<file path="src/rtl/cmp_pkg.sv">
// Shared types for the chunk-serial magnitude comparator.
// State encoding, 3-way result bundle and chunk-count helper.
package cmp_pkg;

    typedef enum logic [1:0] {
        IDLE,
        RUN,
        DONE
    } state_t;

    typedef struct packed {
        logic gt;
        logic eq;
        logic lt;
    } cmp_res_t;

    function automatic int nch(input int width, input int chunk);
        return width / chunk;
    endfunction

endpackage

</file>
<file path="src/rtl/chunk_compare.sv">
// Combinational CHUNK-bit 3-way compare.
// Ripples an "all higher bits equal" term from the MSB downward.
module chunk_compare
    import cmp_pkg::*;
#(
    parameter int CHUNK = 4
) (
    input  logic [CHUNK-1:0] a,
    input  logic [CHUNK-1:0] b,
    output cmp_res_t         res
);

    logic gt;
    logic lt;
    logic eq_run;

    always_comb begin
        gt     = 1'b0;
        lt     = 1'b0;
        eq_run = 1'b1;
        for (int i = CHUNK - 1; i >= 0; i--) begin
            gt     = gt | (eq_run & a[i] & ~b[i]);
            lt     = lt | (eq_run & ~a[i] & b[i]);
            eq_run = eq_run & ~(a[i] ^ b[i]);
        end
        res.gt = gt;
        res.eq = eq_run;
        res.lt = lt;
    end

endmodule

</file>
<file path="src/rtl/seq_mag_compare.sv">
// Chunk-serial WIDTH-bit magnitude comparator, MSB chunk first,
// early exit on first unequal chunk, optional two's-complement mode.
module seq_mag_compare
    import cmp_pkg::*;
#(
    parameter int WIDTH     = 16,
    parameter int CHUNK     = 4,
    parameter int SIGNED_EN = 1
) (
    input  logic                             clk,
    input  logic                             rst_n,
    input  logic                             in_valid,
    output logic                             in_ready,
    input  logic [WIDTH-1:0]                 a,
    input  logic [WIDTH-1:0]                 b,
    input  logic                             is_signed,
    output logic                             out_valid,
    input  logic                             out_ready,
    output logic                             a_gt_b,
    output logic                             a_eq_b,
    output logic                             a_lt_b,
    output logic                             busy,
    output logic [$clog2(WIDTH/CHUNK):0]     cycles
);

    localparam int NCH = nch(WIDTH, CHUNK);
    localparam int CW  = $clog2(NCH) + 1;
    localparam int IW  = (NCH > 1) ? $clog2(NCH) : 1;
    localparam logic [IW-1:0] TOP_IDX = IW'(NCH - 1);

    state_t          state;
    logic [WIDTH-1:0] a_q;
    logic [WIDTH-1:0] b_q;
    logic            mode;
    logic [IW-1:0]   idx;
    logic [CW-1:0]   cnt;
    cmp_res_t        res_q;
    cmp_res_t        cres;
    logic [CHUNK-1:0] ca;
    logic [CHUNK-1:0] cb;

    // Offset-binary trick: flipping the sign bit of the top chunk
    // turns a signed compare into an unsigned one.
    always_comb begin
        ca = a_q[32'(idx) * CHUNK +: CHUNK];
        cb = b_q[32'(idx) * CHUNK +: CHUNK];
        if (mode && (idx == TOP_IDX)) begin
            ca[CHUNK-1] = ~ca[CHUNK-1];
            cb[CHUNK-1] = ~cb[CHUNK-1];
        end
    end

    chunk_compare #(
        .CHUNK (CHUNK)
    ) u_chunk (
        .a   (ca),
        .b   (cb),
        .res (cres)
    );

    always_ff @(posedge clk or negedge rst_n) begin
        if (!rst_n) begin
            state <= IDLE;
            a_q   <= '0;
            b_q   <= '0;
            mode  <= 1'b0;
            idx   <= '0;
            cnt   <= '0;
            res_q <= '0;
        end else begin
            case (state)
                IDLE: begin
                    if (in_valid) begin
                        a_q   <= a;
                        b_q   <= b;
                        mode  <= is_signed & (SIGNED_EN != 0);
                        idx   <= TOP_IDX;
                        cnt   <= '0;
                        res_q <= '0;
                        state <= RUN;
                    end
                end
                RUN: begin
                    cnt <= cnt + CW'(1);
                    if (!cres.eq || (idx == '0)) begin
                        res_q <= cres;
                        state <= DONE;
                    end else begin
                        idx <= idx - IW'(1);
                    end
                end
                DONE: begin
                    if (out_ready) begin
                        res_q <= '0;
                        state <= IDLE;
                    end
                end
                default: state <= IDLE;
            endcase
        end
    end

    assign in_ready  = (state == IDLE);
    assign out_valid = (state == DONE);
    assign busy      = (state == RUN);
    assign a_gt_b    = res_q.gt;
    assign a_eq_b    = res_q.eq;
    assign a_lt_b    = res_q.lt;
    assign cycles    = cnt;

endmodule

</file>
<file path="config.mk">
export PLATFORM = asap7
export DESIGN_NAME = seq_mag_compare
export DESIGN_NICKNAME = d
export VERILOG_FILES = /design/src/rtl/cmp_pkg.sv /design/src/rtl/chunk_compare.sv /design/src/rtl/seq_mag_compare.sv
export SDC_FILE = /design/constraint.sdc
export NUM_CORES = 1
export LEC_CHECK = 0
export BUFFER_PORTS_ARGS = -buffer_cell BUFx3_ASAP7_75t_R
export CORE_MARGIN = 0.75
export CORE_UTILIZATION = 57
export CORNER = TC
export DETAILED_ROUTE_END_ITERATION = 7
export PLACE_DENSITY_LB_ADDON = 0.25
export SETUP_SLACK_MARGIN = 40.0
export SKIP_LAST_GASP = 1
export SLEW_MARGIN = 0
export SYNTH_ARGS = -nofsm -noshare
export SYNTH_HDL_FRONTEND = slang
export SYNTH_SLANG_ARGS = --single-unit
</file>
<file path="constraint.sdc">
# times in ps, capacitances in fF
create_clock -name clk -period 390 [get_ports clk]
set_clock_uncertainty 15 [all_clocks]
set_input_delay 19.5 -clock clk [delete_from_list [all_inputs] [get_ports clk]]
set_output_delay 19.5 -clock clk [all_outputs]
set_load 2 [all_outputs]
</file>
# Yosys cells after proc, flatten, opt, wreduce, memory -nomap -nowiden
# Cells that the tools add are included.
word_totals:
  romBits: 0
  wordCells: 87
  out_inout_bits: 9
  latchBits: 0
  mem_count: 0
  ram_bits: 0
  reg_bits: 43
  input_bits: 37
op_classes:
  multipliers: 0
  shift: 2
  n_bitwise: 41
  muxes: 14
  n_eq_ne: 7
  magnitude_cmp: 0
  div: 0
  n_addsub: 2
  reduce_logical: 12
op_table:
  columns: ["operator", "count"]
  rows:
  - ["$shiftx 16x5->4", 2]
  - ["$and 1x1->1", 17]
  - ["$not 1->1", 14]
  - ["$mux 2", 5]
  - ["$mux 3", 3]
  - ["$pmux 3 s3", 1]
  - ["$or 1x1->1", 6]
  - ["$pmux 2 s3", 1]
  - ["$pmux 3 s2", 1]
  - ["$reduce_and 3->1", 2]
  - ["$eq 2x2->1 const B", 2]
  - ["$logic_not 2->1", 2]
  - ["$ne 2x1->1 const B", 2]
  - ["$ne 2x2->1 const B", 2]
  - ["$pmux 2 s2", 1]
  - ["$reduce_and 2->1", 2]
  - ["$reduce_and 4->1", 1]
  - ["$xor 1x1->1", 4]
  - ["$add 3x1->3 const B", 1]
  - ["$reduce_bool 3->1", 1]
  - ["$eq 2x1->1 const B", 1]
  - ["$mux 1", 2]
  - ["$reduce_bool 2->1", 1]
  - ["$sub 2x1->2 const B", 1]
  - ["other kinds (3)", 3]

# Longest topological paths before layout
# Gate-level depths: netlist (run 1).
logic_depth:
  word_depth: 12
  mapped_depth: 9
  ltp_nobuf: 7

# Cells and area by module
# From an unflattened synthesis (run 1), not the netlist that was laid out.
hier_totals:
  hier_cells: 248
  hier_area_um2: 36.363
by_module_without_submodules:
  columns: ["module", "n_inst", "cells_per_inst", "seq_area_each_um2", "area_each_um2"]
  rows:
  - ["seq_mag_compare", 1, 221, 16.300, 33.359]
  - ["chunk_compare", 1, 27, 0.000, 3.003]

# Least setup slack after synthesis (run 1)
# Ideal clock, no wire load.
synth_path:
  kind: "flip-flop to flip-flop"
  startpoint: "reg idx[1]"
  endpoint: "reg res_q, in the netlist a_gt_b"
  synth_period_minus_slack_ps: 351.3
  setup_ps: 20.9
  stages_incl_launch_ff: 9
  arrival_time_ps: 315.4
  n_path_buf: 2
  t_required_ps: 354.1
  path_slack_ps: 38.7
  path_cell_list: "DFFASRHQNx1 > BUFx6f > OA211x2 > AO21x1 > XNOR2x1 > OR5x1 > BUFx6f > NAND2x1 > AO32x2"
synth_between:
  elab_chain_len: 12
  word_cells_on_any_way: 40
  cone_classes: "eq/ne (2); shift (2); mux (4); bitwise (27); reduce/logical (5)"
synth_lines:
  columns: ["element", "line", "source"]
  rows:
  - ["start, declared", "seq_mag_compare.sv:35", "logic [IW-1:0] idx;"]
  - ["start signal, assigned", "seq_mag_compare.sv:89", "idx <= idx - IW'(1);"]
  - ["$shiftx 16x5->4, or another cell as far along", "seq_mag_compare.sv:45", "ca = a_q[32'(idx) * CHUNK +: CHUNK];"]
  - ["$not 1->1, or another cell as far along", "seq_mag_compare.sv:48", "ca[CHUNK-1] = ~ca[CHUNK-1];"]
  - ["$mux 1", "seq_mag_compare.sv:47", "if (mode && (idx == TOP_IDX)) begin"]
  - ["$xor 1x1->1", "chunk_compare.sv:24", "eq_run = eq_run & ~(a[i] ^ b[i]);"]
  - ["$not 1->1", "chunk_compare.sv:24", null]
  - ["$and 1x1->1 (on tied branches) (2 in series)", "chunk_compare.sv:22, chunk_compare.sv:24", null]
  - ["$or 1x1->1, or another cell as far along (2 in series)", "chunk_compare.sv:22", "gt = gt | (eq_run & a[i] & ~b[i]);"]
  - ["$or 1x1->1 or $logic_or 1x1->1 (tied branches)", "chunk_compare.sv:22, seq_mag_compare.sv:85", null]
  - ["$mux 3 or $ne 2x1->1 (tied branches)", null, null]
  - ["$pmux 3 s3 or $reduce_and 4->1 (tied branches)", null, null]
  - ["end signal, assigned", "seq_mag_compare.sv:86", "res_q <= cres;"]
  - ["end, declared", "seq_mag_compare.sv:37", "cmp_res_t res_q;"]
# Several ways; a longest one is shown, not always the timed one. The select of a mux whose other input is x is not followed.
# A chain may end at the register's enable or synchronous reset.

# Worst setup path in the final report (run 1)
# Ends and elaborated chain as after synthesis.

==> results of run 1 <==
==> sequential cells by signal, summed over array words and instances, names as in the netlist <==
signal / count
state: 2
b_q: 16
a_eq_b: 1
idx: 2
cycles: 3
a_gt_b: 1
mode: 1
a_lt_b: 1
a_q: 16
==> cell type report <==
class	instances	area [um2]	area share [%]
Timing Repair Buffer	157	12.66	24.85
Multi-Input combinational cell	163	16.52	32.44
Tie cell	43	1.881	3.693
Tap cell	56	1.633	3.206
Sequential cell	43	16.30	32.01
Clock inverter	1	0.08748	0.1718
Clock buffer	7	0.7144	1.403
Inverter	24	1.137	2.233
==> per-layer routing <==
metal / part of all wire [%] / global-route usage (%) / up-vias / wire, um
M1: - / - / 1148 / -
M2: 32 / 23.42 / 1601 / 247
M3: 55 / 25.85 / 190 / 419
M4: 10 / 3.144 / 26 / 76
M5: 2.6 / 2.752 / 0 / 20
M6: 0 / 0 / 0 / 0
M7: 0 / 0 / - / 0
==> cell usage in the layout (no fill, tap or decap), types with 5 or more instances in the layout <==
cell and instances:
BUFx2 101, TIEHIx1 43, AND3x1 7, BUFx3 56, NAND2x1 15, OA211x2 12, DFFASRHQNx1 43, AO21x1 39
AND2x2 18, OR2x2 5, OA21x2 5, NOR2x1 25, INVx1 21
==> where the power goes <==
group          internal [mW]  switching (mW)  leakage [nW]
clock                 0.0315          0.0435         0.921
combinational          0.271           0.221          30.8
sequential             0.210          0.0475          7.31
total                  0.512           0.312          39.0
==> worst reg2reg max path, delay by kind of cell (launching register included) <==
kind / cells / stage delay (ps)
AO/OA/AOI/OAI: 2 / 70
flip-flops: 1 / 81
XOR/XNOR: 1 / 37
AND/OR/NAND/NOR: 4 / 118
buffers and inverters: 1 / 35
==> metrics by stage <==
step / worst slack, ps / utilization, % / power (mW) / cells / area, um2
5_1_grt: 12.75 / 86.03 / 0.8503 / 494 / 50.93
2_1_floorplan: 40.44 / - / 0.6020 / 287 / 37.00
3_3_place_gp: 17.41 / 70.74 / 0.6517 / 379 / 41.87
6_report: 19.10 / 86.03 / 0.8242 / 494 / 50.93
3_5_place_dp: 10.27 / 70.74 / 0.6578 / 379 / 41.87
4_1_cts: 22.96 / 85.54 / 0.8044 / 492 / 50.64
==> logic make-up (layout without fill, tap and decap cells) <==
kind of cell | count (synthesis) | after routing
adder cells (fa/ha/maj) | 3 | 3
XOR/XNOR | 4 | 4
AND/OR/NAND/NOR | 86 | 86
flip-flops | 43 | 43
buffers and inverters | 38 | 189
other | 1 | 43
AO/OA/AOI/OAI | 70 | 70
==> final timing paths <==
check / end / startpoint
min in group clk: cycles[0] / in_valid
max in group asynchronous: idx[0] / rst_n
setup reg to reg: a_gt_b / idx[1]
setup / recovery: a_gt_b / idx[1]
hold / removal: b_q[13] / rst_n
hold reg to reg: a_eq_b / a_eq_b
==> repair_timing <==
item,CTS,global route
endpoints found under the hold margin,82,0
resized for setup,6,1
endpoints found under the setup margin,6,7
hold buffers,96,0
setup buffers,7,2
pin swaps,7,3
gates cloned,2,0
==> results.py, run 1 <==
metrics = {
    "place": {
        "io_buffer_count": 45,
        "place.gp.congestion": 0.5511,
        "post-dp-hpwl_um": 454.2,
    },
    "timing": {
        "tns_ps": 0,
        "hold_viol": 0,
        "holdWs_ps": 4.388,
        "slew_headroom_pct": 42.21,
        "finalMaxSlewViolations": 0,
        "worst_pin_slew_ps": 184.9,
        "post-route-min-period_ps": 370.9,
        "final-setup-viol-count": 0,
        "period_share_pct": 95.10,
        "rsz0062_at_grt": "true",
        "fmax_mhz": 2696,
    },
    "setup_path": {
        "crit_buf_inv": 1,
        "end_kind": "register",
        "cpMostUsedCell": "NAND2x1",
        "cp.arrival_ps": 396,
        "slowest_delay_ps": 81,
        "r2r_setup_slack_ps": 19,
        "path_class": "register to register",
        "slowest_stage": "DFFASRHQNx1",
        "crit_family": "simple AND/OR/NAND/NOR gates",
        "cp_cell_sequence": "BUFx10 > NAND2x1 > OA211x2 > NOR2x1 > XNOR2x2 > OR5x2 > NAND2x1 > AO32x2",
        "critPathMaxFanout": 8,
        "required_ps": 415,
        "cp.depth": 8,
        "cp-start-kind": "register",
        "r2r_cells": 8,
    },
    "synth": {
        "synth-main-ff-cell": "DFFASRHQNx1",
        "synthArstFlopShare_pct": 100.0,
        "synth_warnings": 1,
        "synthTopCellsByArea": "DFFASRHQNx1 (46%), AO21x1 (10%), NOR2x1 (6.2%)",
        "synth_compound_area_share_pct": 20.79,
        "ys_seq_area_share_pct": 46.39,
        "synth-simple-area-share_pct": 22.95,
        "synthAdderAreaFrac_pct": 1.120,
        "synth_comb_area_leader": "simple AND/OR/NAND/NOR gates",
        "synth_xor_area_share_pct": 1.909,
        "synthCells": 245,
        "synth_top_area_share_pct": 46.39,
        "yosysMostFrequentCell": "DFFASRHQNx1",
        "synth_area_um2": 35.14,
        "synth_commonest_cells": "DFFASRHQNx1 (43), AO21x1 (40), NOR2x1 (25)",
        "yosys.area.top_type": "DFFASRHQNx1",
        "syn_avg_cell_area_um2": 0.1434,
        "synthDistinctLibCells": 33,
        "ys_ff_latch": 43,
    },
    "detailed_routing": {
        "drc": 0,
        "post_drt_wl_per_cell_um": 1.545,
        "dr.pass1.iters": 3,
        "vias": 2965,
        "routed_wl_um": 763,
        "detail-route-antenna-nets": 0,
        "vias_per_cell": 6.002,
        "drt_iter0_drc": 47,
    },
    "clock_network": {
        "cts_tree": "built",
        "clock_sinks": 43,
        "cts_root_buf": "BUFx2",
        "numCtsBuffers": 5,
        "clock_latency_ps": 57,
        "cts.reportedPaths.clkPinSlew_ps": 43,
        "cts_max_level": 2,
        "max-clock-path-buffers": 2,
    },
    "run_status": {
        "status": "finished, final reports clean",
    },
    "floorplan": {
        "die_area_um2": 87.44,
        "core-area_um2": 59.19,
        "die_w_um": 9.351,
        "die_h_um": 9.351,
        "ioPinCount": 46,
        "start_util_pct": 59.36,
        "rows": 28,
    },
    "min_path": {
        "hold_class": "input pin to asynchronous set/reset pin",
    },
    "power_and_ir_drop": {
        "ir_drop_mv": 4.575,
        "p_per_area_nw_per_um2": 16180,
        "leakage_nw": 39.00,
    },
    "global_route": {
        "grt_util_all_layers_pct": 11.43,
        "overflow": 0,
        "grt_pass1_vias": 2850,
        "grt_max_degree": 56,
        "grt_pass1_wl_um": 1269,
    },
    "cells_and_area": {
        "drive_above_1_share_pct": 51.37,
        "final_nets": 474,
        "antennaDiodeCount": 0,
        "syn_to_final_growth_pct": 44.94,
        "n_fill_cell": 237,
    },
    "run": {
        "maxCapViolations": 0,
    },
}
Note: power is estimated with default switching activity, not from simulation.
==> inputs of run 2 (changes only) <==
--- a/config.mk
+++ b/config.mk
@@ -10,7 +10,7 @@
 export CORE_UTILIZATION = 57
 export CORNER = TC
 export DETAILED_ROUTE_END_ITERATION = 7
-export PLACE_DENSITY_LB_ADDON = 0.25
+export PLACE_DENSITY = 0.9
 export SETUP_SLACK_MARGIN = 40.0
 export SKIP_LAST_GASP = 1
 export SLEW_MARGIN = 0
==> run 2 against run 1 <==
Sequential cell count unchanged. Via count up 1.6%. Routed wire length up 4.1%. Global-route usage up 0.45 points. First-iteration DRC count down 23%. Setup slack worse by 0.11 ps. Sequential share of layout area down 0.073 points. Die area unchanged. Clock power up 2.7%. Critical path depth unchanged. Critical path type unchanged. Largest cell class unchanged. Largest power group unchanged.
==> results.py, run 2 (same netlist as run 1, synthesis figures left out) <==
metrics = {
    "global_route": {
        "grt_max_degree": 44,
        "overflow": 0,
        "grt_pass1_wl_um": 1321,
        "grt_util_all_layers_pct": 11.88,
        "grt_pass1_vias": 2827,
    },
    "timing": {
        "final-setup-viol-count": 0,
        "holdWs_ps": 4.849,
        "finalMaxSlewViolations": 0,
        "slew_headroom_pct": 41.15,
        "worst_pin_slew_ps": 188.3,
        "post-route-min-period_ps": 371.0,
        "period_share_pct": 95.13,
        "tns_ps": 0,
        "fmax_mhz": 2695,
        "rsz0062_at_grt": "true",
        "hold_viol": 0,
    },
    "place": {
        "placed_cells": 384,
        "post-dp-hpwl_um": 470.1,
        "io_buffer_count": 45,
        "place.gp.congestion": 0.5531,
    },
    "detailed_routing": {
        "wl_m2_um": 258,
        "routed_wl_um": 794,
        "drc": 0,
        "wl_m3_um": 433,
        "vias_per_cell": 6.073,
        "detail-route-antenna-nets": 0,
        "post_drt_wl_per_cell_um": 1.601,
        "drt_iter0_drc": 36,
        "vias": 3012,
        "dr.pass1.iters": 4,
        "m4_length_um": 85,
    },
    "floorplan": {
        "die_h_um": 9.351,
        "ioPinCount": 46,
        "rows": 28,
        "core-area_um2": 59.19,
        "die_area_um2": 87.44,
        "start_util_pct": 59.36,
        "die_w_um": 9.351,
    },
    "setup_path": {
        "r2r_setup_slack_ps": 19,
        "path_class": "register to register",
        "slowest_delay_ps": 87,
        "required_ps": 416,
        "end_kind": "register",
        "cp_cell_sequence": "BUFx6f > INVx4 > AOI21x1 > OR4x1 > AND4x1 > OR5x2 > NAND2x1 > AO32x2",
        "cp-start-kind": "register",
        "cp.arrival_ps": 397,
        "critPathMaxFanout": 8,
        "slowest_stage": "DFFASRHQNx1",
    },
    "run": {
        "maxCapViolations": 0,
    },
    "cells_and_area": {
        "syn_to_final_growth_pct": 45.27,
        "drive_above_1_share_pct": 51.36,
        "final_nets": 476,
        "antennaDiodeCount": 0,
        "final_cells": 496,
        "final_common_cell": "BUFx2",
        "mostFrequentLayoutCells": "BUFx2 (99), BUFx3 (61), DFFASRHQNx1 (43), TIEHIx1 (43), AO21x1 (39)",
    },
    "run_status": {
        "status": "finished, final reports clean",
    },
    "clock_network": {
        "clock_latency_ps": 57,
        "max-clock-path-buffers": 2,
        "clock_sinks": 43,
        "numCtsBuffers": 5,
        "cts.reportedPaths.clkPinSlew_ps": 42,
        "cts_max_level": 2,
        "cts_tree": "built",
        "cts_root_buf": "BUFx2",
    },
    "power_and_ir_drop": {
        "leakage_nw": 39.40,
        "p_per_area_nw_per_um2": 16200,
        "ir_drop_mv": 5.473,
    },
    "min_path": {
        "hold_class": "input pin to asynchronous set/reset pin",
    },
}
-- run 2: cell types whose count changed in the layout (fill, tap and decap cells not counted), sizes merged --
cell,before,now
BUF,164,166
-- run 2: area by class of cell --
class | instances | area [um2]
clock buffer | 7 | 0.7436
clock inverter | 1 | 0.07290
fill | 222 | 8.150
inverter | 24 | 1.123
multi-input combinational | 163 | 16.52
sequential | 43 | 16.30
tap | 56 | 1.633
tie | 43 | 1.881
timing repair buffer | 159 | 12.77
-- run 2: report_power, final --
group	total [mW]	leakage [nW]	internal, mW	switching [mW]
combinational	0.492	31.1	0.270	0.221
clock	0.0770	0.964	0.0334	0.0436
sequential	0.258	7.31	0.210	0.0487
-- run 2: path summary, 6_finish.rpt --
check                            start      to  depth (start not counted)
worst max-delay path            idx[1]  a_gt_b                          8
worst min-delay path             rst_n  a_q[0]                          3
worst max register to register  idx[1]  a_gt_b                          8
worst min register to register  a_eq_b  a_eq_b                          1
max in group asynchronous        rst_n  idx[0]                          3
min in group clk                  a[1]  a_q[1]                          5
-- run 2: timing repair --
action,4_1_cts,5_1_grt
setup buffers,7,1
endpoints found under the hold margin,81,0
pin swaps,9,2
gates resized for setup,5,0
cloned,2,0
hold buffers,94,0
setup endpoints to repair,4,7
-- run 2: per-layer routing --
metal | GRT usage (%) | vias up | share of wire [%]
M2 | 24.70 | 1617 | 32
M5 | 2.408 | 0 | 2.0
M1 | - | 1151 | -
M3 | 26.64 | 212 | 55
M6 | 0 | 0 | 0
M4 | 3.566 | 32 | 11
M7 | 0 | - | 0
-- run 2: critical path: cells and delay by family, from the launching register on --
kind | cells | cell delay [ps]
flip-flops | 1 | 87
buffers and inverters | 2 | 50
AND/OR/NAND/NOR | 4 | 153
AO/OA/AOI/OAI | 2 | 49
-- run 2: stage by stage --
stage	area, um2	util (%)	total power, mW	worst slack [ps]
floorplan	37.00	-	0.6020	40.44
detailed placement	42.31	71.48	0.6646	16.35
finish	51.04	86.23	0.8272	18.99
global route	51.04	86.23	0.8540	14.69
global placement	42.31	71.48	0.6576	23.59
CTS	50.96	86.08	0.8074	21.06
==> inputs of run 3 (changes only) <==
--- a/config.mk
+++ b/config.mk
@@ -6,7 +6,7 @@
 export NUM_CORES = 1
 export LEC_CHECK = 0
 export BUFFER_PORTS_ARGS = -buffer_cell BUFx3_ASAP7_75t_R
-export CORE_MARGIN = 0.75
+export CORE_MARGIN = 0.5
 export CORE_UTILIZATION = 57
 export CORNER = TC
 export DETAILED_ROUTE_END_ITERATION = 7
==> run 3 against run 2 <==
The flow now finishes with violations (negative hold slack). Setup slack worse by 9.4 ps. Combinational power is 4.5% higher. Maximum frequency is 2.5% lower. Hold slack worse by 9.9 ps. Sequential share of layout area is 0.24 points lower. Utilization is 1.2 points higher. Non-clock buffer count is 5 higher. Die area is 10% lower. Clock-buffer cell count is 1 lower. Via count is 7.7% higher. Critical endpoint unchanged. Largest cell class unchanged. Largest power group unchanged.
==> results.py, run 3 (same netlist as run 1, synthesis figures left out) <==
metrics = {
    "place": {
        "io_buffer_count": 45,
        "post-dp-hpwl_um": 431.8,
        "placedInstanceArea_um2": 41.93,
        "pre_cts_ws_ps": 9.883,
        "place.gp.congestion": 0.5254,
    },
    "timing": {
        "fin_ws_ps": 9.585,
        "hold_viol": 3,
        "slew_headroom_pct": 35.33,
        "final-setup-viol-count": 0,
        "worst_pin_slew_ps": 206.9,
        "period_share_pct": 97.54,
        "post-route-min-period_ps": 380.4,
        "tns_ps": 0,
        "holdWs_ps": -5.057,
        "fmax_mhz": 2629,
        "rsz0062_at_grt": "true",
        "finalMaxSlewViolations": 0,
    },
    "cells_and_area": {
        "syn_to_final_growth_pct": 46.35,
        "antennaDiodeCount": 0,
        "mostFrequentLayoutCells": "BUFx2 (100), BUFx3 (65), DFFASRHQNx1 (43), TIEHIx1 (43), AO21x1 (39)",
        "final_nets": 481,
        "drive_above_1_share_pct": 52.36,
        "n_fill_cell": 184,
        "final_common_cell": "BUFx2",
        "final_cell_area_um2": 51.42,
    },
    "run": {
        "maxCapViolations": 0,
    },
    "floorplan": {
        "start_util_pct": 59.77,
        "die_area_um2": 78.34,
        "ioPinCount": 46,
        "core-area_um2": 58.79,
        "rows": 28,
        "die_w_um": 8.851,
        "die_h_um": 8.851,
    },
    "detailed_routing": {
        "routed_wl_um": 928,
        "drc": 0,
        "detail-route-antenna-nets": 0,
        "drt_iter0_drc": 58,
        "vias_per_cell": 6.475,
        "wl_m3_um": 485,
        "dr.pass1.iters": 3,
        "m4_length_um": 118,
        "vias": 3244,
        "wl_m2_um": 301,
        "post_drt_wl_per_cell_um": 1.852,
    },
    "global_route": {
        "grt_util_all_layers_pct": 14.88,
        "grt_max_degree": 56,
        "grt_pass1_wl_um": 1427,
        "overflow": 0,
        "grt_pass1_vias": 2908,
    },
    "clock_network": {
        "cts_tree": "built",
        "numCtsBuffers": 5,
        "cts_root_buf": "BUFx2",
        "clock_sinks": 43,
        "cts_max_level": 2,
        "max-clock-path-buffers": 2,
        "cts.reportedPaths.clkPinSlew_ps": 47,
        "clock_latency_ps": 60,
    },
    "power_and_ir_drop": {
        "leakage_nw": 40.18,
        "ir_drop_mv": 4.505,
        "p_per_area_nw_per_um2": 16290,
    },
    "min_path": {
        "hold_class": "input pin to asynchronous set/reset pin",
    },
    "setup_path": {
        "end_kind": "register",
        "cp-start-kind": "register",
        "cp.arrival_ps": 407,
        "path_class": "register to register",
        "required_ps": 417,
        "critPathMaxFanout": 6,
    },
    "run_status": {
        "violations": "negative hold slack",
        "status": "finished, violations left",
    },
}
-- run 3: cell count changes in the layout (fill, tap and decap cells not counted), sizes merged --
cell  delta
BUF      +4
INV      +1
-- run 3: worst max-delay path, cell delays in order (launching register included) --
cell and delay, ps:
DFFASRHQNx1 89, BUFx6f 32, BUFx6f 20, NAND2x1 10, OA211x2 34, NOR2x2 16
XNOR2x1 28, OR5x2 65, NAND2x1 21, AO32x2 30
-- run 3: worst paths after layout --
kind,start,end,slack (ps),depth (start not counted)
max in group asynchronous,rst_n,cycles[1],304,3
min,rst_n,b_q[12],-5,3
max,idx[1],a_gt_b,10,9
max reg2reg,idx[1],a_gt_b,10,9
min in group clk,b[4],b_q[4],4,5
min reg2reg,a_eq_b,a_eq_b,43,1
-- run 3: through the flow --
step / instances / total power [mW] / util, %
final: 501 / 0.8378 / 87.48
after global routing: 501 / 0.8555 / 87.48
after CTS: 492 / 0.7795 / 85.81
after floorplan: 287 / 0.6020 / -
after global placement: 379 / 0.6504 / 71.33
after detailed placement: 379 / 0.6570 / 71.33
-- run 3: power breakdown --
group          switching, mW  internal, mW  leakage [nW]
sequential            0.0502         0.210          7.31
combinational          0.236         0.278          32.3
clock                 0.0460        0.0177         0.563
total                  0.333         0.505          40.2
-- run 3: cell type report --
cell class | count | area (um2) | area share, %
multi-input cells | 163 | 16.58 | 32.24
flip-flops and latches | 43 | 16.30 | 31.70
repair buffers | 164 | 13.33 | 25.91
tie cells | 43 | 1.881 | 3.657
well taps | 56 | 1.633 | 3.176
inverters | 24 | 1.123 | 2.183
clock buffers | 6 | 0.4374 | 0.8506
clock inverters | 2 | 0.1458 | 0.2835
-- run 3: timing repair --
item / CTS / global route
cloned: 2 / 0
hold buffers: 94 / 0
resized for setup: 5 / 4
endpoints found under the setup margin: 6 / 7
endpoints found under the hold margin: 80 / 0
pin swaps: 7 / 4
setup buffers: 9 / 9
-- run 3: routing by layer --
metal,up-vias,GRT usage (%),share of wire (%)
M6,0,0,0
M1,1162,-,-
M3,324,29.60,52
M4,46,3.951,13
M7,-,0,0
M2,1712,35.39,32
M5,0,3.900,2.4
